This design was run with a modified .lib file in place of the original IHP SG13G2 PDK's. Gate delays, capacitances and power were changed (see the excerpt below), so these are not the results of the original IHP SG13G2. The PDK's .lef, .gds and wire RC files are unchanged.

===== config.mk =====
export PLATFORM = ihp-sg13g2
export DESIGN_NAME = instr_fetch_queue_flat
export DESIGN_NICKNAME = d
export VERILOG_FILES = /design/src/rtl/instr_fetch_queue_if.sv /design/src/rtl/instr_fetch_queue.sv /design/src/flat_wrapper.sv
export SDC_FILE = /design/constraint.sdc
export NUM_CORES = 1
export LEC_CHECK = 0
export BUFFER_PORTS_ARGS = -buffer_cell sg13g2_buf_2
export CORE_ASPECT_RATIO = 0.9
export CORE_UTILIZATION = 50
export CTS_BUF_LIST = sg13g2_buf_8
export CTS_CLUSTER_DIAMETER = 200
export CTS_CLUSTER_SIZE = 7
export DETAILED_ROUTE_END_ITERATION = 16
export LIB_FILES = /design/modified/sg13g2_stdcell_typ_1p20V_25C.lib
export MAX_ROUTING_LAYER = Metal4
export PLACE_DENSITY_LB_ADDON = 0.1
export SETUP_SLACK_MARGIN = 0.4
export SLEW_MARGIN = 20
export SYNTH_ARGS = -nofsm -noshare
export SYNTH_HDL_FRONTEND = slang
export SYNTH_SLANG_ARGS = --single-unit

===== constraint.sdc =====
create_clock -name clk -period 1 [get_ports clk]
set_clock_uncertainty 0.2 [all_clocks]
set_input_delay 0.05 -clock clk [delete_from_list [all_inputs] [get_ports clk]]
set_output_delay 0.05 -clock clk [all_outputs]
set_load 0.02 [all_outputs]

===== src/rtl/instr_fetch_queue_if.sv =====
// Fetch-unit boundary: instruction-memory read port, redirect/enable controls and decode-side valid/ready.
// master = fetch queue, slave = surrounding pipeline and memory.
interface instr_fetch_queue_if #(
    parameter int ADDR_W  = 8,
    parameter int INSTR_W = 16,
    parameter int DEPTH   = 4
);
    localparam int CNT_W = $clog2(DEPTH) + 1;

    logic               fetch_en;
    logic               redirect_valid;
    logic [ADDR_W-1:0]  redirect_pc;
    logic               imem_en;
    logic [ADDR_W-1:0]  imem_addr;
    logic [INSTR_W-1:0] imem_rdata;
    logic               out_valid;
    logic [INSTR_W-1:0] out_instr;
    logic [ADDR_W-1:0]  out_pc;
    logic               out_ready;
    logic [CNT_W-1:0]   occupancy;

    modport master (
        input  fetch_en, redirect_valid, redirect_pc, imem_rdata, out_ready,
        output imem_en, imem_addr, out_valid, out_instr, out_pc, occupancy
    );

    modport slave (
        output fetch_en, redirect_valid, redirect_pc, imem_rdata, out_ready,
        input  imem_en, imem_addr, out_valid, out_instr, out_pc, occupancy
    );
endinterface


===== src/rtl/instr_fetch_queue.sv =====
// Instruction fetch front end: issues reads to a 1-cycle synchronous imem and queues {instr, pc} for decode.
// Head visible 2 cycles after issue; fetch stalls when queued + in-flight entries reach DEPTH.
module instr_fetch_queue #(
    parameter int ADDR_W  = 8,
    parameter int INSTR_W = 16,
    parameter int DEPTH   = 4
) (
    input logic                clk,
    input logic                reset,
    instr_fetch_queue_if.master bus
);
    localparam int PTR_W = $clog2(DEPTH);
    localparam int CNT_W = PTR_W + 1;

    typedef struct packed {
        logic [INSTR_W-1:0] instr;
        logic [ADDR_W-1:0]  pc;
    } entry_t;

    logic [ADDR_W-1:0] pc_q, pc_d;
    logic [ADDR_W-1:0] inflight_pc_q, inflight_pc_d;
    logic              inflight_q, inflight_d;
    logic [CNT_W-1:0]  count_q, count_d;
    logic [PTR_W-1:0]  rd_ptr_q, rd_ptr_d;
    logic [PTR_W-1:0]  wr_ptr_q, wr_ptr_d;
    entry_t            mem_q [DEPTH];

    logic [CNT_W:0] pending;
    logic           credit;
    logic           issue;
    logic           push;
    logic           pop;

    // An in-flight read already owns a slot, so it is counted before issuing another.
    assign pending = {1'b0, count_q} + {{CNT_W{1'b0}}, inflight_q};
    assign credit  = pending < (CNT_W + 1)'(DEPTH);
    assign issue   = bus.fetch_en & ~bus.redirect_valid & ~reset & credit;
    assign push    = inflight_q & ~bus.redirect_valid & ~reset;
    assign pop     = (count_q != '0) & bus.out_ready & ~bus.redirect_valid;

    always_comb begin
        pc_d          = pc_q;
        inflight_pc_d = inflight_pc_q;
        inflight_d    = issue;
        count_d       = count_q;
        rd_ptr_d      = rd_ptr_q;
        wr_ptr_d      = wr_ptr_q;
        if (bus.redirect_valid) begin
            pc_d       = bus.redirect_pc;
            inflight_d = 1'b0;
            count_d    = '0;
            rd_ptr_d   = '0;
            wr_ptr_d   = '0;
        end else begin
            if (issue) begin
                pc_d          = pc_q + ADDR_W'(1);
                inflight_pc_d = pc_q;
            end
            if (push) wr_ptr_d = wr_ptr_q + PTR_W'(1);
            if (pop)  rd_ptr_d = rd_ptr_q + PTR_W'(1);
            case ({push, pop})
                2'b10:   count_d = count_q + CNT_W'(1);
                2'b01:   count_d = count_q - CNT_W'(1);
                default: count_d = count_q;
            endcase
        end
    end

    always_ff @(posedge clk) begin
        if (reset) begin
            pc_q          <= '0;
            inflight_pc_q <= '0;
            inflight_q    <= 1'b0;
            count_q       <= '0;
            rd_ptr_q      <= '0;
            wr_ptr_q      <= '0;
        end else begin
            pc_q          <= pc_d;
            inflight_pc_q <= inflight_pc_d;
            inflight_q    <= inflight_d;
            count_q       <= count_d;
            rd_ptr_q      <= rd_ptr_d;
            wr_ptr_q      <= wr_ptr_d;
        end
    end

    // Storage needs no reset: only entries below count_q are ever observed.
    always_ff @(posedge clk) begin
        if (push) mem_q[wr_ptr_q] <= '{instr: bus.imem_rdata, pc: inflight_pc_q};
    end

    assign bus.imem_en   = issue;
    assign bus.imem_addr = pc_q;
    assign bus.out_valid = (count_q != '0);
    assign bus.out_instr = mem_q[rd_ptr_q].instr;
    assign bus.out_pc    = mem_q[rd_ptr_q].pc;
    assign bus.occupancy = count_q;
endmodule


===== src/flat_wrapper.sv =====
// flat-port wrapper written by rule: the top's interface ports become plain ports
module instr_fetch_queue_flat 
#(
    parameter int ADDR_W  = 8,
    parameter int INSTR_W = 16,
    parameter int DEPTH   = 4
)
  (clk, reset, bus_fetch_en, bus_redirect_valid, bus_redirect_pc, bus_imem_rdata, bus_out_ready, bus_imem_en, bus_imem_addr, bus_out_valid, bus_out_instr, bus_out_pc, bus_occupancy);
  instr_fetch_queue_if #(.ADDR_W(ADDR_W), .INSTR_W(INSTR_W), .DEPTH(DEPTH)) bus_i ();
  input logic clk;
  input logic reset;
  input wire logic [$bits(bus_i.fetch_en)-1:0] bus_fetch_en;
  input wire logic [$bits(bus_i.redirect_valid)-1:0] bus_redirect_valid;
  input wire logic [$bits(bus_i.redirect_pc)-1:0] bus_redirect_pc;
  input wire logic [$bits(bus_i.imem_rdata)-1:0] bus_imem_rdata;
  input wire logic [$bits(bus_i.out_ready)-1:0] bus_out_ready;
  output wire logic [$bits(bus_i.imem_en)-1:0] bus_imem_en;
  output wire logic [$bits(bus_i.imem_addr)-1:0] bus_imem_addr;
  output wire logic [$bits(bus_i.out_valid)-1:0] bus_out_valid;
  output wire logic [$bits(bus_i.out_instr)-1:0] bus_out_instr;
  output wire logic [$bits(bus_i.out_pc)-1:0] bus_out_pc;
  output wire logic [$bits(bus_i.occupancy)-1:0] bus_occupancy;
  assign bus_i.fetch_en = bus_fetch_en;
  assign bus_i.redirect_valid = bus_redirect_valid;
  assign bus_i.redirect_pc = bus_redirect_pc;
  assign bus_i.imem_rdata = bus_imem_rdata;
  assign bus_i.out_ready = bus_out_ready;
  assign bus_imem_en = bus_i.imem_en;
  assign bus_imem_addr = bus_i.imem_addr;
  assign bus_out_valid = bus_i.out_valid;
  assign bus_out_instr = bus_i.out_instr;
  assign bus_out_pc = bus_i.out_pc;
  assign bus_occupancy = bus_i.occupancy;
  instr_fetch_queue #(.ADDR_W(ADDR_W), .INSTR_W(INSTR_W), .DEPTH(DEPTH)) u_core (.clk(clk), .reset(reset), .bus(bus_i));
endmodule

===== ihp-sg13g2_excerpts/config.mk =====
# Some lines of ihp-sg13g2/config.mk
# The design's config.mk overrides what is set with ?=.
export DONT_USE_CELLS += \
sg13g2_lgcp_1 \
sg13g2_sighold \
sg13g2_slgcp_1 \
sg13g2_dfrbp_2
export IO_PLACER_V ?= Metal2
export IO_PLACER_H ?= Metal3
export MIN_ROUTING_LAYER    ?= Metal2
export MAX_ROUTING_LAYER    ?= Metal5

===== ihp-sg13g2_excerpts/tech.lef =====
# Some lines of ihp-sg13g2/lef/sg13g2_tech.lef
LAYER Metal2
  TYPE ROUTING ;
  DIRECTION VERTICAL ;
  PITCH 0.48 ;
  WIDTH 0.20 ;
END Metal2
LAYER Metal3
  TYPE ROUTING ;
  DIRECTION HORIZONTAL ;
  PITCH 0.42 ;
  WIDTH 0.20 ;
END Metal3
LAYER Metal4
  TYPE ROUTING ;
  DIRECTION VERTICAL ;
  PITCH 0.48 ;
  WIDTH 0.20 ;
END Metal4
LAYER Metal5
  TYPE ROUTING ;
  DIRECTION HORIZONTAL ;
  PITCH 0.42 ;
  WIDTH 0.20 ;
END Metal5
# Some lines of ihp-sg13g2/lef/sg13g2_stdcell.lef
SITE CoreSite
  CLASS CORE ;
  SIZE 0.48 BY 3.78 ;
END CoreSite

===== ihp-sg13g2_excerpts/setRC.tcl =====
# Some lines of ihp-sg13g2/setRC.tcl
# Resistance in kohm and capacitance in pF, per um of wire. Final timing uses extracted values instead.
set_layer_rc -layer Metal2 -resistance 2.53519E-03 -capacitance 1.69121E-04
set_layer_rc -layer Metal3 -resistance 1.54329E-03 -capacitance 1.82832E-04
set_layer_rc -layer Metal4 -resistance 6.31424E-04 -capacitance 1.66454E-04
set_layer_rc -layer Metal5 -resistance 6.84051E-04 -capacitance 8.57431E-05
set_wire_rc -signal -resistance 2.07259E-03 -capacitance 1.73072E-04
set_wire_rc -clock -resistance 2.48603E-03 -capacitance 1.44812E-04

===== ihp-sg13g2_excerpts/modified/cells.lib =====
/* modified .lib: these are not the original PDK's values */
/* An excerpt, not the whole library; the values are the modified ones that the flow read. It holds,
   for a selection of cell families, the type with the most instances after synthesis (run 1). Some
   cells of the worst setup path after synthesis (run 1) are included. Delay tables are given for
   some arcs of that path, cut to the rows and columns near its slews and loads. Where several
   tables fit an arc's edges, the slowest sets its delay; tables that set no delay on this path are
   left out. The other tables are samples, cut to their first index points. Other cells, attributes
   and tables are omitted. */
/* /design/modified/sg13g2_stdcell_typ_1p20V_25C.lib (modified) */
library (sg13g2_stdcell_typ_1p20V_25C) {
  delay_model : table_lookup;
  capacitive_load_unit (1,pf);
  leakage_power_unit : "1pW";
  time_unit : "1ns";
  voltage_unit : "1V";
  nom_voltage : 1.2;
  power_lut_template (POWER_7x7ds1) {
    variable_1 : input_transition_time;
    variable_2 : total_output_net_capacitance;
  }
  lu_table_template (TIMING_DELAY_7x7ds1) {
    variable_1 : input_net_transition;
    variable_2 : total_output_net_capacitance;
  }
  power_lut_template (passive_POWER_7x1ds1) {
    variable_1 : input_transition_time;
  }
  cell (sg13g2_a21oi_1) {
    area : 9.072;
    cell_leakage_power : 68.6862;
    pin (Y) {
      direction : "output";
      function : "!((A1*A2)+B1)";
      internal_power () {
        related_pin : "B1";
        rise_power (POWER_7x7ds1) {
          index_1 ("0.0186, 0.0966");
          index_2 ("0.001, 0.0234, 0.039");
          values ( \
            "0.00123468, 0.00148102, 0.0014583", \
            "0.00120195, 0.00134401, 0.00137045" \
          );
        }
      }
    }
    pin (A1) {
      direction : "input";
      capacitance : 0.00280295;
    }
    pin (A2) {
      direction : "input";
      capacitance : 0.00283603;
    }
    pin (B1) {
      direction : "input";
      capacitance : 0.00267681;
    }
  }
  cell (sg13g2_a221oi_1) {
    area : 14.5152;
    pin (Y) {
      direction : "output";
      function : "!((A1*A2)+(B1*B2)+C1)";
      timing () {
        related_pin : "B1";
        timing_sense : negative_unate;
        timing_type : combinational;
        when : "(A1 * !A2 * B2 * !C1)";
        cell_rise (TIMING_DELAY_7x7ds1) {
          index_1 ("0.0186, 0.0966, 0.174");
          index_2 ("0.001, 0.0234");
          values ( \
            "0.0620331, 0.192551", \
            "0.0793683, 0.211868", \
            "0.0920309, 0.228746" \
          );
        }
      }
    }
    pin (A1) {
      direction : "input";
      capacitance : 0.00275889;
    }
    pin (A2) {
      direction : "input";
      capacitance : 0.0027923;
    }
    pin (B1) {
      direction : "input";
      capacitance : 0.00271981;
    }
    pin (B2) {
      direction : "input";
      capacitance : 0.00280915;
    }
    pin (C1) {
      direction : "input";
      capacitance : 0.00265599;
    }
  }
  cell (sg13g2_and3_1) {
    area : 12.7008;
    pin (X) {
      direction : "output";
      function : "(A*B*C)";
      timing () {
        related_pin : "A";
        timing_sense : positive_unate;
        timing_type : combinational;
        cell_rise (TIMING_DELAY_7x7ds1) {
          index_1 ("0.0186, 0.0966, 0.174");
          index_2 ("0.001, 0.0234, 0.039");
          values ( \
            "0.0791124, 0.145647, 0.184334", \
            "0.107096, 0.17408, 0.213021", \
            "0.127467, 0.195802, 0.234762" \
          );
        }
      }
    }
    pin (A) {
      direction : "input";
      capacitance : 0.00167358;
    }
    pin (B) {
      direction : "input";
      capacitance : 0.00165951;
    }
    pin (C) {
      direction : "input";
      capacitance : 0.00166484;
    }
  }
  cell (sg13g2_and4_1) {
    area : 14.5152;
    cell_leakage_power : 183.81;
    pin (X) {
      direction : "output";
      function : "(A*B*C*D)";
    }
    pin (A) {
      direction : "input";
      capacitance : 0.00156405;
    }
    pin (B) {
      direction : "input";
      capacitance : 0.00164722;
    }
    pin (C) {
      direction : "input";
      capacitance : 0.00164419;
    }
    pin (D) {
      direction : "input";
      capacitance : 0.00164944;
    }
  }
  cell (sg13g2_buf_4) {
    area : 14.5152;
    cell_leakage_power : 273.257;
    pin (X) {
      direction : "output";
      function : "A";
      timing () {
        related_pin : "A";
        timing_sense : positive_unate;
        timing_type : combinational;
        cell_rise (TIMING_DELAY_7x7ds1) {
          index_1 ("0.0186, 0.0966");
          index_2 ("0.001, 0.0936");
          values ( \
            "0.0623592, 0.128895", \
            "0.0990546, 0.166632" \
          );
        }
      }
    }
    pin (A) {
      direction : "input";
      capacitance : 0.00362811;
    }
  }
  cell (sg13g2_dfrbpq_1) {
    area : 48.9888;
    cell_leakage_power : 433.939;
    pin (Q) {
      direction : "output";
      function : "IQ";
      timing () {
        related_pin : "CLK";
        timing_sense : non_unate;
        timing_type : rising_edge;
        cell_rise (TIMING_DELAY_7x7ds1) {
          index_1 ("0.0186, 0.0966");
          index_2 ("0.001, 0.0234, 0.039, 0.0648");
          values ( \
            "0.109418, 0.155089, 0.18541, 0.235719", \
            "0.135718, 0.181791, 0.212194, 0.262252" \
          );
        }
      }
    }
    pin (CLK) {
      direction : "input";
      capacitance : 0.00191108;
      internal_power () {
        rise_power (passive_POWER_7x1ds1) {
          index_1 ("0.0186, 0.0966, 0.174");
          values ( \
            "0.00762229, 0.00735574, 0.00737396" \
          );
        }
      }
    }
    pin (D) {
      direction : "input";
      capacitance : 0.000979538;
    }
    pin (RESET_B) {
      direction : "input";
      capacitance : 0.0035098;
    }
    ff (IQ,IQN) {
      clear : "RESET_B'";
      clocked_on : "CLK";
      next_state : "D";
    }
  }
  cell (sg13g2_inv_1) {
    area : 5.4432;
    cell_leakage_power : 47.8824;
    pin (Y) {
      direction : "output";
      function : "!(A)";
    }
    pin (A) {
      direction : "input";
      capacitance : 0.00189252;
    }
  }
  cell (sg13g2_inv_8) {
    area : 18.144;
    pin (Y) {
      direction : "output";
      function : "!(A)";
      timing () {
        related_pin : "A";
        timing_sense : negative_unate;
        timing_type : combinational;
        cell_fall (TIMING_DELAY_7x7ds1) {
          index_1 ("0.0186, 0.0966");
          index_2 ("0.001, 0.1872, 0.312");
          values ( \
            "0.009881, 0.0448349, 0.0664305", \
            "0.0192726, 0.0730893, 0.0966698" \
          );
        }
      }
    }
    pin (A) {
      direction : "input";
      capacitance : 0.0148175;
    }
  }
  cell (sg13g2_mux2_1) {
    area : 18.144;
    cell_leakage_power : 162.584;
    pin (X) {
      direction : "output";
      function : "(!S*A0)+(S*A1)";
      timing () {
        related_pin : "A0";
        timing_sense : positive_unate;
        timing_type : combinational;
        cell_rise (TIMING_DELAY_7x7ds1) {
          index_1 ("0.0186, 0.0966, 0.174");
          index_2 ("0.001, 0.0234, 0.039");
          values ( \
            "0.0396589, 0.0751092, 0.0973921", \
            "0.0574862, 0.0931036, 0.115435", \
            "0.0696176, 0.105683, 0.128086" \
          );
        }
      }
      internal_power () {
        related_pin : "S";
        rise_power (POWER_7x7ds1) {
          index_1 ("0.0186, 0.0966");
          index_2 ("0.001, 0.0234");
          values ( \
            "0.00762449, 0.00794419", \
            "0.00754776, 0.00785125" \
          );
        }
      }
    }
    pin (A0) {
      direction : "input";
      capacitance : 0.00225225;
    }
    pin (A1) {
      direction : "input";
      capacitance : 0.00233653;
    }
    pin (S) {
      direction : "input";
      capacitance : 0.00409075;
    }
  }
  cell (sg13g2_nand2_1) {
    area : 7.2576;
    cell_leakage_power : 80.4331;
    pin (Y) {
      direction : "output";
      function : "!(A*B)";
      timing () {
        related_pin : "A";
        timing_sense : negative_unate;
        timing_type : combinational;
        cell_rise (TIMING_DELAY_7x7ds1) {
          index_1 ("0.0186, 0.0966");
          index_2 ("0.001, 0.0234, 0.039");
          values ( \
            "0.0159026, 0.0608022, 0.0910672", \
            "0.0305939, 0.0906591, 0.122004" \
          );
        }
      }
    }
    pin (A) {
      direction : "input";
      capacitance : 0.00274163;
    }
    pin (B) {
      direction : "input";
      capacitance : 0.00282921;
    }
  }
  cell (sg13g2_nor2_1) {
    area : 7.2576;
    cell_leakage_power : 65.5096;
    pin (Y) {
      direction : "output";
      function : "!(A+B)";
    }
    pin (A) {
      direction : "input";
      capacitance : 0.00237173;
    }
    pin (B) {
      direction : "input";
      capacitance : 0.00227687;
    }
  }
  cell (sg13g2_nor2b_1) {
    area : 9.072;
    pin (Y) {
      direction : "output";
      function : "!(A+!B_N)";
      timing () {
        related_pin : "B_N";
        timing_sense : positive_unate;
        timing_type : combinational;
        cell_rise (TIMING_DELAY_7x7ds1) {
          index_1 ("0.0186, 0.0966");
          index_2 ("0.001, 0.0234");
          values ( \
            "0.0352264, 0.0995675", \
            "0.0516602, 0.116123" \
          );
        }
      }
    }
    pin (A) {
      direction : "input";
      capacitance : 0.00228031;
    }
    pin (B_N) {
      direction : "input";
      capacitance : 0.00176743;
    }
  }
  cell (sg13g2_o21ai_1) {
    area : 9.072;
    cell_leakage_power : 93.7136;
    pin (Y) {
      direction : "output";
      function : "!((A1+A2)*B1)";
      timing () {
        related_pin : "A1";
        timing_sense : negative_unate;
        timing_type : combinational;
        cell_rise (TIMING_DELAY_7x7ds1) {
          index_1 ("0.0186, 0.0966");
          index_2 ("0.001, 0.0234");
          values ( \
            "0.0387681, 0.129704", \
            "0.055302, 0.148499" \
          );
        }
      }
    }
    pin (A1) {
      direction : "input";
      capacitance : 0.00225894;
    }
    pin (A2) {
      direction : "input";
      capacitance : 0.0022382;
    }
    pin (B1) {
      direction : "input";
      capacitance : 0.00215045;
    }
  }
  cell (sg13g2_or3_1) {
    area : 12.7008;
    cell_leakage_power : 97.5384;
    pin (X) {
      direction : "output";
      function : "(A+B+C)";
      timing () {
        related_pin : "A";
        timing_sense : positive_unate;
        timing_type : combinational;
        cell_rise (TIMING_DELAY_7x7ds1) {
          index_1 ("0.0186, 0.0966");
          index_2 ("0.001, 0.0234");
          values ( \
            "0.0413161, 0.0846061", \
            "0.0674829, 0.111025" \
          );
        }
      }
    }
    pin (A) {
      direction : "input";
      capacitance : 0.00259423;
    }
    pin (B) {
      direction : "input";
      capacitance : 0.00252763;
    }
    pin (C) {
      direction : "input";
      capacitance : 0.00240308;
    }
  }
  cell (sg13g2_tiehi) {
    area : 7.2576;
    cell_leakage_power : 34.259;
    pin (L_HI) {
      direction : "output";
      function : "1";
    }
  }
  cell (sg13g2_xnor2_1) {
    area : 14.5152;
    cell_leakage_power : 220.087;
    pin (Y) {
      direction : "output";
      function : "!(A^B)";
      timing () {
        related_pin : "A";
        timing_sense : non_unate;
        timing_type : combinational;
        cell_rise (TIMING_DELAY_7x7ds1) {
          index_1 ("0.0186, 0.0966");
          index_2 ("0.001, 0.0234, 0.039");
          values ( \
            "0.0516763, 0.177094, 0.26253", \
            "0.0778409, 0.207654, 0.293435" \
          );
        }
      }
    }
    pin (A) {
      direction : "input";
      capacitance : 0.0037666;
    }
    pin (B) {
      direction : "input";
      capacitance : 0.00340917;
    }
  }
}

(results with the modified .lib)
# Use of the excerpt's cells after synthesis (run 1)
# synth_cell_usage
cell_type,count,total_area_um2
dfrbpq_1,122,5976.6
mux2_1,100,1814.4
nand2_1,21,152.4
a21oi_1,19,172.4
nor2_1,10,72.6
buf_4,8,116.1
inv_1,8,43.5
xnor2_1,4,58.1
nor2b_1,4,36.3
or3_1,3,38.1
o21ai_1,3,27.2
a221oi_1,2,29.0
inv_8,1,18.1
and4_1,1,14.5
and3_1,1,12.7
tiehi,1,7.3
types not in the excerpt (17),85,1674.5
total,393,10263.8

# Cell delays on the worst setup path before layout (run 1)
# OpenSTA, ideal clock, no wires.
# synth_path_start
kind,register to register
launch_clk_at_ns,0.0000
# synth_path_arcs
cell_type,pins,edge_in_out,input_transition_ns,load_pF,cell_delay_ns
dfrbpq_1,CLK to Q,rise to rise,0.0000,0.0238,0.1495
buf_4,A to X,rise to rise,0.0733,0.0185,0.1008
and3_1,A to X,rise to rise,0.0333,0.0026,0.0892
or3_1,A to X,rise to rise,0.0281,0.0085,0.0591
buf_8,A to X,rise to rise,0.0298,0.0448,0.0690
inv_8,A to Y,rise to fall,0.0316,0.0378,0.0190
buf_16,A to X,fall to fall,0.0141,0.0440,0.0604
a221oi_1,B1 to Y,fall to rise,0.0211,0.0018,0.0672
nor2b_1,B_N to Y,rise to rise,0.0609,0.0010,0.0441
# synth_path_end
arrival_time_ns,0.6582
required_ns,0.7205
slack_ns,0.0623

(results with the modified .lib)
==> flow_summary_export.csv, run 1 <==
group,metric,value,unit
placed_design,dpl.hpwl,11960,um
final_layout,final_cell_mix,"tiehi, dfrbpq_1, mux2_1, buf_8, buf_2",
setup_path,start_kind,"flip-flop",
setup_path,slowest_stage,"dfrbpq_2",
global_route,grt_pass1_vias,4303,
setup_path,r2r_cells,8,
setup_path,timing.rr.end,"u_core.bus.imem_addr[5]",
placed_design,dp.cells,583,
sta,rsz0062_at_grt,"yes",
setup_path,cp-end-kind,"output pin",
cts,htree_num_levels,5,
sta,relSlewSlack,0.9325,
floorplan,die_y,170.9,um
route,drt_iter0_markers,151,
cts,cts_sinks,122,
yosys,synth_xor_area_frac,0.008485,
final_layout,syn2layout_area_growth,47.62,%
yosys,yosysWarnings,1,
sta,postLayoutSetupSlackWorst,0.9693,ps
setup_path,crit_required,750,ps
final_layout,drive_above_1_share,0.3013,
cts,clock-root-buffer,"buf_8",
sta,holdWs,-268.6,ps
global_route,grt_pass1_wl,29190,um
final_layout,antenna_cells,0,
route,vias,3916,
sta,drv_fanout,1,
global_route,grt_max_degree,17,
hold_path,min_from,"reset",
cts,clk_path_buf_depth,3,
route,viasPerCell,5.539,
floorplan,die-width,186.0,um
hold_path,holdPathEnd,"u_core.inflight_pc_q[0]",
setup_path,slowest_delay,170,ps
power_and_ir_drop,power.switching,1.997,mW
setup_path,cp_top_family,"buffers and inverters",
yosys,mappedNetlistArea,10260,um2
outcome,violations,"hold timing, fanout limit",
yosys,synth_compound_area_frac,0.02985,
global_route,track_usage,0.1114,
cts,cts_tree,"done",
global_route,grt_overflow,0,
final_layout,layout_commonest_cell,"tiehi",
job,drv_cap,0,
route,ant_nets,0,
route,detail_route.wirelength.metal2,10530,um
power_and_ir_drop,irDropWorstVdd,3.312,mV
yosys,synth_cells,393,
sta,hold_viol,103,
sta,fmax,1.001,GHz
setup_path,crit_type,"flip-flop to output pin",
route,wl_metal3,8168,um
power_and_ir_drop,swShare,0.2068,
global_route,antenna_found_initial,0,
power_and_ir_drop,clkPwrFrac,0.407,
sta,fin_crit_sh,0.9990,
setup_path,path_buf_inv,2,
placed_design,dpl_worst_slack,56.92,ps
yosys,syn_avg_cell_area,26.12,um2
floorplan,dieArea,31800,um2
final_layout,stdcell_count,707,
final_layout,nets,730,
floorplan,num_tap_cells,0,
setup_path,crit_path_cell_trace,"buf_8 > mux4_1 > buf_2",
hold_path,min_path_cells,2,
sta,setup_viol,0,
yosys,synth_cell_types,33,
sta,slew_violations,0,
setup_path,worstPathArrival,750,ps
route,dr_wl_metal4,235,um
yosys,ys_seq_area_frac,0.5823,
sta,period_needed,999.0,ps
setup_path,path_max_fanout,8,
power_and_ir_drop,pwr-share-seq,0.503,
power_and_ir_drop,internal_power,7.655,mW
yosys,synthSimpleGateAreaFrac,0.05851,
floorplan,core,19940,um2
setup_path,reg2reg_from,"u_core.inflight_q",
placed_design,gp_congestion,0.6109,
route,wl,18930,um
power_and_ir_drop,power.density,637.0,nW/um2
power_and_ir_drop,power.total,9.652,mW
final_layout,filler_cell_count,715,
cts,cts_hold_buffers,24,
yosys,synth_comb_area_leader,"multiplexers",
route,first_pass_iters,4,
cts,numCtsBuffers,49,
route,wl_per_cell,26.78,um
floorplan,start_util,0.5147,
setup_path,ff2ff_setup_slack,20,ps
route,remaining_drc_errors,0,
power_and_ir_drop,combPwrFrac,0.090,
hold_path,hp-class,"input port to flip-flop",
cts,clk_latency,250,ps
placed_design,io_buffers,65,
yosys,synth_mux_area_frac,0.2659,
yosys,synth-seq-cells,122,
floorplan,rows,35,
sta,tightest_slew,169.3,ps
power_and_ir_drop,p_leak,322.2,nW
outcome,status,"finished with violations",
cts,clk_pin_slew,20,ps
floorplan,pin_count,66,
-- flip-flops by register name, summed over array words and instances (netlist names), named ones only --
register	flops
u_core.bus.imem_addr	8
u_core.bus.occupancy	3
u_core.inflight_pc_q	8
u_core.inflight_q	1
u_core.mem_q	96
u_core.rd_ptr_q	2
u_core.wr_ptr_q	2
-- per-layer routing --
metal   up-vias  share of wire  global-route usage
Metal5        -              0                   -
Metal4        0          0.012           0.0001406
Metal3       59           0.43              0.1298
Metal2     1805           0.56              0.1990
Metal1     2052              -                   -
-- power by group through the flow --
stage	Sequential (mW)	Clock [mW]	Combinational, mW
after global routing	4.87	4.22	0.942
after CTS	4.85	3.95	0.785
after global placement	4.87	0	0.619
after floorplan	4.85	0	0.452
after detailed placement	4.88	0	0.632
final	4.86	3.93	0.869
-- stage by stage --
step | instance area [um2] | utilization | setup TNS, ps
global route | 15150 | 0.7599 | -916.8
floorplan | 11490 | - | 0
global placement | 11660 | 0.5847 | 0
finish | 15150 | 0.7599 | 0
detailed placement | 11660 | 0.5847 | 0
CTS | 14610 | 0.7328 | -521.8
-- logic make-up (layout without fill, tap and decap cells) --
| family | Yosys count | in the layout |
|---|---|---|
| compound gates | 31 | 31 |
| xor+xnor | 6 | 6 |
| buf+inv | 41 | 234 |
| flops | 122 | 122 |
| mux | 124 | 124 |
| other cells | 1 | 122 |
| simple gates | 68 | 68 |
-- cells in the mapped netlist --
| master | n | area [um2] |
|---|---|---|
| dfrbpq_1 | 122 | 5977 |
| mux2_1 | 100 | 1814 |
| mux4_1 | 24 | 914.5 |
| nand2_1 | 21 | 152.4 |
| a21oi_1 | 19 | 172.4 |
| nor2_1 | 10 | 72.58 |
| buf_2 | 8 | 72.58 |
| buf_4 | 8 | 116.1 |
| inv_1 | 8 | 43.55 |
| nand3_1 | 8 | 72.58 |
| buf_1 | 7 | 50.80 |
| buf_8 | 7 | 165.1 |
| a22oi_1 | 6 | 65.09 |
| nand4_1 | 5 | 54.43 |
| nand2b_1 | 4 | 36.29 |
| nor2b_1 | 4 | 36.29 |
| xnor2_1 | 4 | 58.06 |
| nor3_1 | 3 | 27.22 |
| o21ai_1 | 3 | 27.22 |
| or2_1 | 3 | 27.22 |
| or3_1 | 3 | 38.10 |
| a221oi_1 | 2 | 29.03 |
| buf_16 | 2 | 90.72 |
| nor4_1 | 2 | 21.77 |
| xor2_1 | 2 | 29.03 |
| a21o_1 | 1 | 12.70 |
| and2_1 | 1 | 9.072 |
| and3_1 | 1 | 12.70 |
| and4_1 | 1 | 14.52 |
| inv_8 | 1 | 18.14 |
| nand2_2 | 1 | 10.89 |
| or4_1 | 1 | 14.52 |
| tiehi | 1 | 7.258 |
-- worst max-delay path by stage --
stage | start | to | slack (ps) | cells after the start
floorplan | u_core.bus.occupancy[0] | u_core.bus.imem_addr[0] | 110 | 8
global placement | reset | u_core.mem_q[0][6] | 80 | 6
detailed placement | reset | u_core.mem_q[0][14] | 60 | 6
CTS | flip-flop | bus_out_pc[0] | -40 | 3
global route | flip-flop | bus_out_instr[5] | -60 | 3
finish | flip-flop | bus_out_pc[3] | 1 | 3
-- final cells by class --
| class | instances | area, um2 | area share |
|---|---|---|---|
| flip-flops and latches | 122 | 6004 | 0.3962 |
| clock buffers | 49 | 1156 | 0.07628 |
| repair buffers | 168 | 3155 | 0.2082 |
| multi-input cells | 229 | 3841 | 0.2535 |
| clock inverters | 8 | 43.55 | 0.002874 |
| tie cells | 122 | 885.4 | 0.05844 |
| inverters | 9 | 67.13 | 0.004431 |
-- timing repair --
action,in CTS,in global routing
endpoints found under the hold margin,122,52
setup buffers,25,18
pin swaps,20,9
setup endpoints to repair,158,159
gates resized for setup,130,35
Power figures use the tool's default switching activity.
==> inputs of run 2 (changes only) <==
- CORE_MARGIN: not set -> 20
- HOLD_SLACK_MARGIN: not set -> 0.08
(results with the modified .lib)
==> run 2 against run 1 <==
Effect of this change: the flow still finishes with violations (hold timing, fanout limit); core utilization shrank 0.55 points; global-route usage decreased by 0.73 points; worst hold slack better by 2.0 ps; critical endpoint is now bus_imem_en; routed wire length decreased by 3.2%.
==> flow_summary_export.csv, run 2 (synthesis results as in run 1) <==
group,metric,value,unit
outcome,status,"finished with violations",
outcome,violations,"hold timing, fanout limit",
floorplan,dieArea,33610,um2
global_route,grt_overflow,0,
power_and_ir_drop,power.total,9.577,mW
route,wl,18330,um
route,wl_per_cell,25.86,um
power_and_ir_drop,irDropWorstVdd,4.470,mV
sta,fmax,1.007,GHz
route,viasPerCell,5.458,
route,drt_iter0_markers,113,
cts,cts_hold_buffers,23,
final_layout,syn2layout_area_growth,46.56,%
sta,drv_fanout,1,
sta,rsz0062_at_grt,"yes",
final_layout,drive_above_1_share,0.3032,
final_layout,multiInputGateArea,3863,um2
final_layout,final_cell_mix,"tiehi, dfrbpq_1, mux2_1, buf_8, buf_2",
floorplan,pin_count,66,
global_route,antenna_found_initial,0,
placed_design,io_buffers,65,
global_route,track_usage,0.1041,
sta,hold_viol,110,
cts,numCtsBuffers,49,
placed_design,gp_congestion,0.6326,
floorplan,start_util,0.5147,
route,remaining_drc_errors,0,
global_route,grt_pass1_vias,4273,
final_layout,utilization,0.7544,
global_route,grt_pass1_wl,28820,um
final_layout,nets,732,
floorplan,rows,35,
sta,holdWs,-266.6,ps
floorplan,num_tap_cells,0,
cts,clock-root-buffer,"buf_8",
final_layout,seq_area,6002,um2
setup_path,cp_top_family,"simple AND/OR/NAND/NOR gates",
setup_path,crit_type,"flip-flop to output pin",
setup_path,start_kind,"flip-flop",
final_layout,filler_cell_count,730,
power_and_ir_drop,power.density,636.6,nW/um2
placed_design,dpl.hpwl,11760,um
sta,fin_crit_sh,0.9935,
route,first_pass_iters,4,
sta,setup_viol,0,
setup_path,path_max_fanout,5,
cts,clk_latency,250,ps
floorplan,die_y,175.9,um
power_and_ir_drop,p_leak,320.7,nW
setup_path,path_buf_inv,3,
route,vias,3870,
job,drv_cap,0,
final_layout,stdcell_count,709,
setup_path,crit_required,750,ps
final_layout,largest_register,"u_core.mem_q",
global_route,grt_max_degree,17,
route,ant_nets,0,
hold_path,hp-class,"input port to flip-flop",
placed_design,dp.cells,582,
cts,cts_sinks,122,
setup_path,cp-end-kind,"output pin",
final_layout,antenna_cells,0,
floorplan,die-width,191.0,um
sta,tightest_slew,186.1,ps
setup_path,crit_path_frequent_cell,"buf_16",
floorplan,core,19940,um2
setup_path,ff2ff_setup_slack,50,ps
sta,period_needed,993.5,ps
setup_path,slowest_stage,"or3_2",
setup_path,worstPathArrival,740,ps
sta,slew_violations,0,
sta,relSlewSlack,0.9258,
setup_path,crit_path_cell_trace,"nand2b_1 > or3_2 > inv_8 > buf_16 > buf_16",
cts,clk_pin_slew,20,ps
cts,clk_path_buf_depth,3,
final_layout,largest_reg_flops,96,
final_layout,layout_commonest_cell,"tiehi",
cts,htree_num_levels,5,
cts,cts_tree,"done",
setup_path,slowest_delay,150,ps
[run 2: cell count changes in the layout (fill, tap and decap cells not counted), sizes merged]
cell / before / now
buf: 193 / 196
dlygate4sd3: 24 / 23
[run 2: what timing repair did]
item / 4_1_cts / 5_1_grt
setup buffers: 33 / 14
pin swaps: 13 / 14
gates resized for setup: 141 / 30
endpoints found under the hold margin: 122 / 122
cloned: 0 / 0
endpoints found under the setup margin: 159 / 159
[run 2: final cells by class]
class                           count  area share
Sequential cell                   122      0.3990
Multi-Input combinational cell    229      0.2568
Timing Repair Buffer              170      0.2012
Clock buffer                       49     0.07683
Tie cell                          122     0.05886
Inverter                            9    0.004463
Clock inverter                      8    0.002895
[run 2: layer usage]
| layer | track usage | up-vias | wire [um] |
|---|---|---|---|
| Metal4 | 0.0005358 | 0 | 202 |
| Metal1 | - | 2066 | - |
| Metal5 | - | - | 0 |
| Metal3 | 0.1204 | 42 | 7881 |
| Metal2 | 0.1864 | 1762 | 10250 |
[run 2: per-stage QoR]
stage / instance area, um2 / setup slack [ps] / TNS, ps
CTS: 14600 / -23.59 / -312.7
global placement: 11590 / 98.04 / 0
detailed placement: 11590 / 72.90 / 0
finish: 15040 / 6.533 / 0
floorplan: 11490 / 113.9 / 0
global route: 15040 / -47.55 / -763.6
[run 2: worst register-to-register path: stages (launching register included)]
cell,delay [ps]
dfrbpq_2,140
nand2b_1,70
or3_2,150
buf_8,80
buf_16,70
buf_16,70
o21ai_1,60
a21oi_1,40
[run 2: path summary, 6_finish.rpt]
kind / start / end / depth (start not counted)
worst min register to register: u_core.mem_q[1][9] / u_core.mem_q[1][9] / 1
worst max-delay path: u_core.bus.occupancy[2] / bus_imem_en / 5
worst min-delay path: reset / u_core.inflight_pc_q[0] / 2
worst max register to register: u_core.bus.occupancy[2] / u_core.bus.imem_addr[7] / 7
[run 2: report_power, final]
part	internal [mW]	switching, mW	total, mW
Combinational	0.437	0.396	0.833
Clock	2.42	1.48	3.90
Sequential	4.77	0.0726	4.84
==> inputs of run 3 (changes only) <==
- CORE_UTILIZATION: 50 -> 35
- CTS_BUF_LIST: sg13g2_buf_8 -> not set
(results with the modified .lib)
==> run 3 against run 2 <==
Effect of this change: the flow finishes with violations (hold timing, fanout limit, setup timing); highest routed layer unchanged; final cell count rose by 0.56%; die area rose by 33%; global-route usage fell by 2.7 points; critical endpoint is now bus_out_instr[8]; sequential power barely moved; routed wire length fell by 0.67%; sequential cell count did not move; combinational power rose by 3.8%; worst hold slack improved by 27 ps; register-to-register slack barely moved; critical path depth fell by 2; cell area rose by 2.2%; non-clock buffer count rose by 4.
==> flow_summary_export.csv, run 3 (synthesis results as in run 1) <==
group,metric,value,unit
floorplan,start_util,0.3592,
final_layout,final_cell_mix,"tiehi, dfrbpq_1, mux2_1, buf_8, buf_2",
power_and_ir_drop,power.total,10.57,mW
cts,numCtsBuffers,49,
setup_path,crit_required,750,ps
cts,cts_sinks,122,
setup_path,crit_path_cell_trace,"buf_4 > mux4_1 > buf_2",
cts,cts_tree,"done",
sta,setup_viol,25,
placed_design,gp_congestion,0.6295,
setup_path,crit_type,"flip-flop to output pin",
sta,fmax,0.9414,GHz
power_and_ir_drop,p_leak,624.9,nW
cts,clock-root-buffer,"buf_8",
cts,clk_pin_slew,20,ps
sta,holdWs,-239.3,ps
global_route,grt_pass1_vias,4222,
final_layout,nets,736,
final_layout,final_area,15370,um2
sta,slew_violations,0,
route,ant_nets,0,
global_route,grt_overflow,0,
sta,period_needed,1062,ps
route,vias,3738,
sta,rsz0062_at_grt,"yes",
route,wl_per_cell,25.54,um
route,drt_iter0_markers,144,
global_route,grt_pass1_wl,28410,um
final_layout,drive_above_1_share,0.2987,
outcome,status,"finished with violations",
outcome,violations,"hold timing, fanout limit, setup timing",
floorplan,core,28580,um2
final_layout,largest_register,"u_core.mem_q",
sta,hold_viol,122,
placed_design,dpl.hpwl,12530,um
route,viasPerCell,5.243,
floorplan,pin_count,66,
sta,relSlewSlack,0.9387,
cts,htree_num_levels,5,
setup_path,slowest_stage,"dfrbpq_2",
sta,drv_fanout,1,
power_and_ir_drop,irDropWorstVdd,6.732,mV
setup_path,cp-end-kind,"output pin",
setup_path,path_max_fanout,6,
global_route,track_usage,0.07730,
global_route,grt_max_degree,17,
sta,tightest_slew,153.6,ps
route,first_pass_iters,4,
sta,fin_crit_sh,1.062,
final_layout,antenna_cells,0,
job,drv_cap,0,
placed_design,placed_area,11570,um2
setup_path,start_kind,"flip-flop",
floorplan,die_y,202.5,um
floorplan,rows,42,
placed_design,io_buffers,65,
global_route,antenna_found_initial,0,
sta,postLayoutSetupSlackWorst,-62.21,ps
hold_path,hp-class,"input port to flip-flop",
power_and_ir_drop,power.density,687.4,nW/um2
route,wl,18210,um
final_layout,largest_reg_flops,96,
cts,clk_latency,310,ps
final_layout,syn2layout_area_growth,49.76,%
cts,clk_path_buf_depth,3,
route,remaining_drc_errors,0,
final_layout,layout_commonest_cell,"tiehi",
floorplan,dieArea,44640,um2
setup_path,slowest_delay,170,ps
floorplan,die-width,220.5,um
setup_path,worstPathArrival,810,ps
floorplan,num_tap_cells,0,
[run 3: critical path: cells and delay by family, from the launching register on]
kind,cells,cell delay (ps)
buffers and inverters,2,200
flip-flops,1,170
multiplexers,1,120
[run 3: metal layers]
layer	track usage	vias to the layer above	wire length [um]
Metal5	-	-	0
Metal2	0.1272	1631	9368
Metal4	0	0	84
Metal3	0.09893	26	8756
Metal1	-	2081	-
[run 3: area by class of cell]
type | instances | area (um2)
Sequential cell | 122 | 6004
Clock inverter | 8 | 43.55
Tie cell | 122 | 885.4
Timing Repair Buffer | 174 | 3063
Clock buffer | 49 | 1504
Fill cell | 1475 | 13210
Inverter | 9 | 63.50
Multi-Input combinational cell | 229 | 3808
[run 3: worst paths after layout]
check                               start                 endpoint  slack [ps]  cells past startpoint
hold / removal                      reset  u_core.bus.occupancy[2]        -240                      5
setup / recovery                flip-flop         bus_out_instr[8]         -60                      3
hold reg to reg       u_core.mem_q[1][17]      u_core.mem_q[1][17]         -10                      1
setup reg to reg  u_core.bus.occupancy[2]  u_core.bus.imem_addr[1]          40                      7
[run 3: what timing repair did]
| action | 4_1_cts | 5_1_grt |
|---|---|---|
| pin swaps | 12 | 9 |
| setup endpoints to repair | 159 | 159 |
| setup buffers | 29 | 19 |
| hold buffers | 25 | 1 |
| endpoints found under the hold margin | 122 | 122 |
| gates resized for setup | 142 | 30 |
[run 3: power breakdown]
part	total, mW	switching, mW	internal (mW)
Combinational	0.865	0.392	0.473
Sequential	4.84	0.0728	4.77
Clock	4.86	1.67	3.18
[run 3: per-stage QoR]
stage / utilization / std cells / setup slack [ps] / TNS, ps / hold WS, ps
3_3_place_gp: 0.4049 / 582 / 66.79 / 0 / -12.44
4_1_cts: 0.5208 / 693 / -121.3 / -2325 / -290.7
6_report: 0.5379 / 713 / -62.21 / -1072 / -239.3
2_1_floorplan: - / 514 / 113.9 / 0 / -79.17
3_5_place_dp: 0.4049 / 582 / 60.37 / 0 / -11.09
5_1_grt: 0.5379 / 713 / -163.8 / -3541 / -272.5
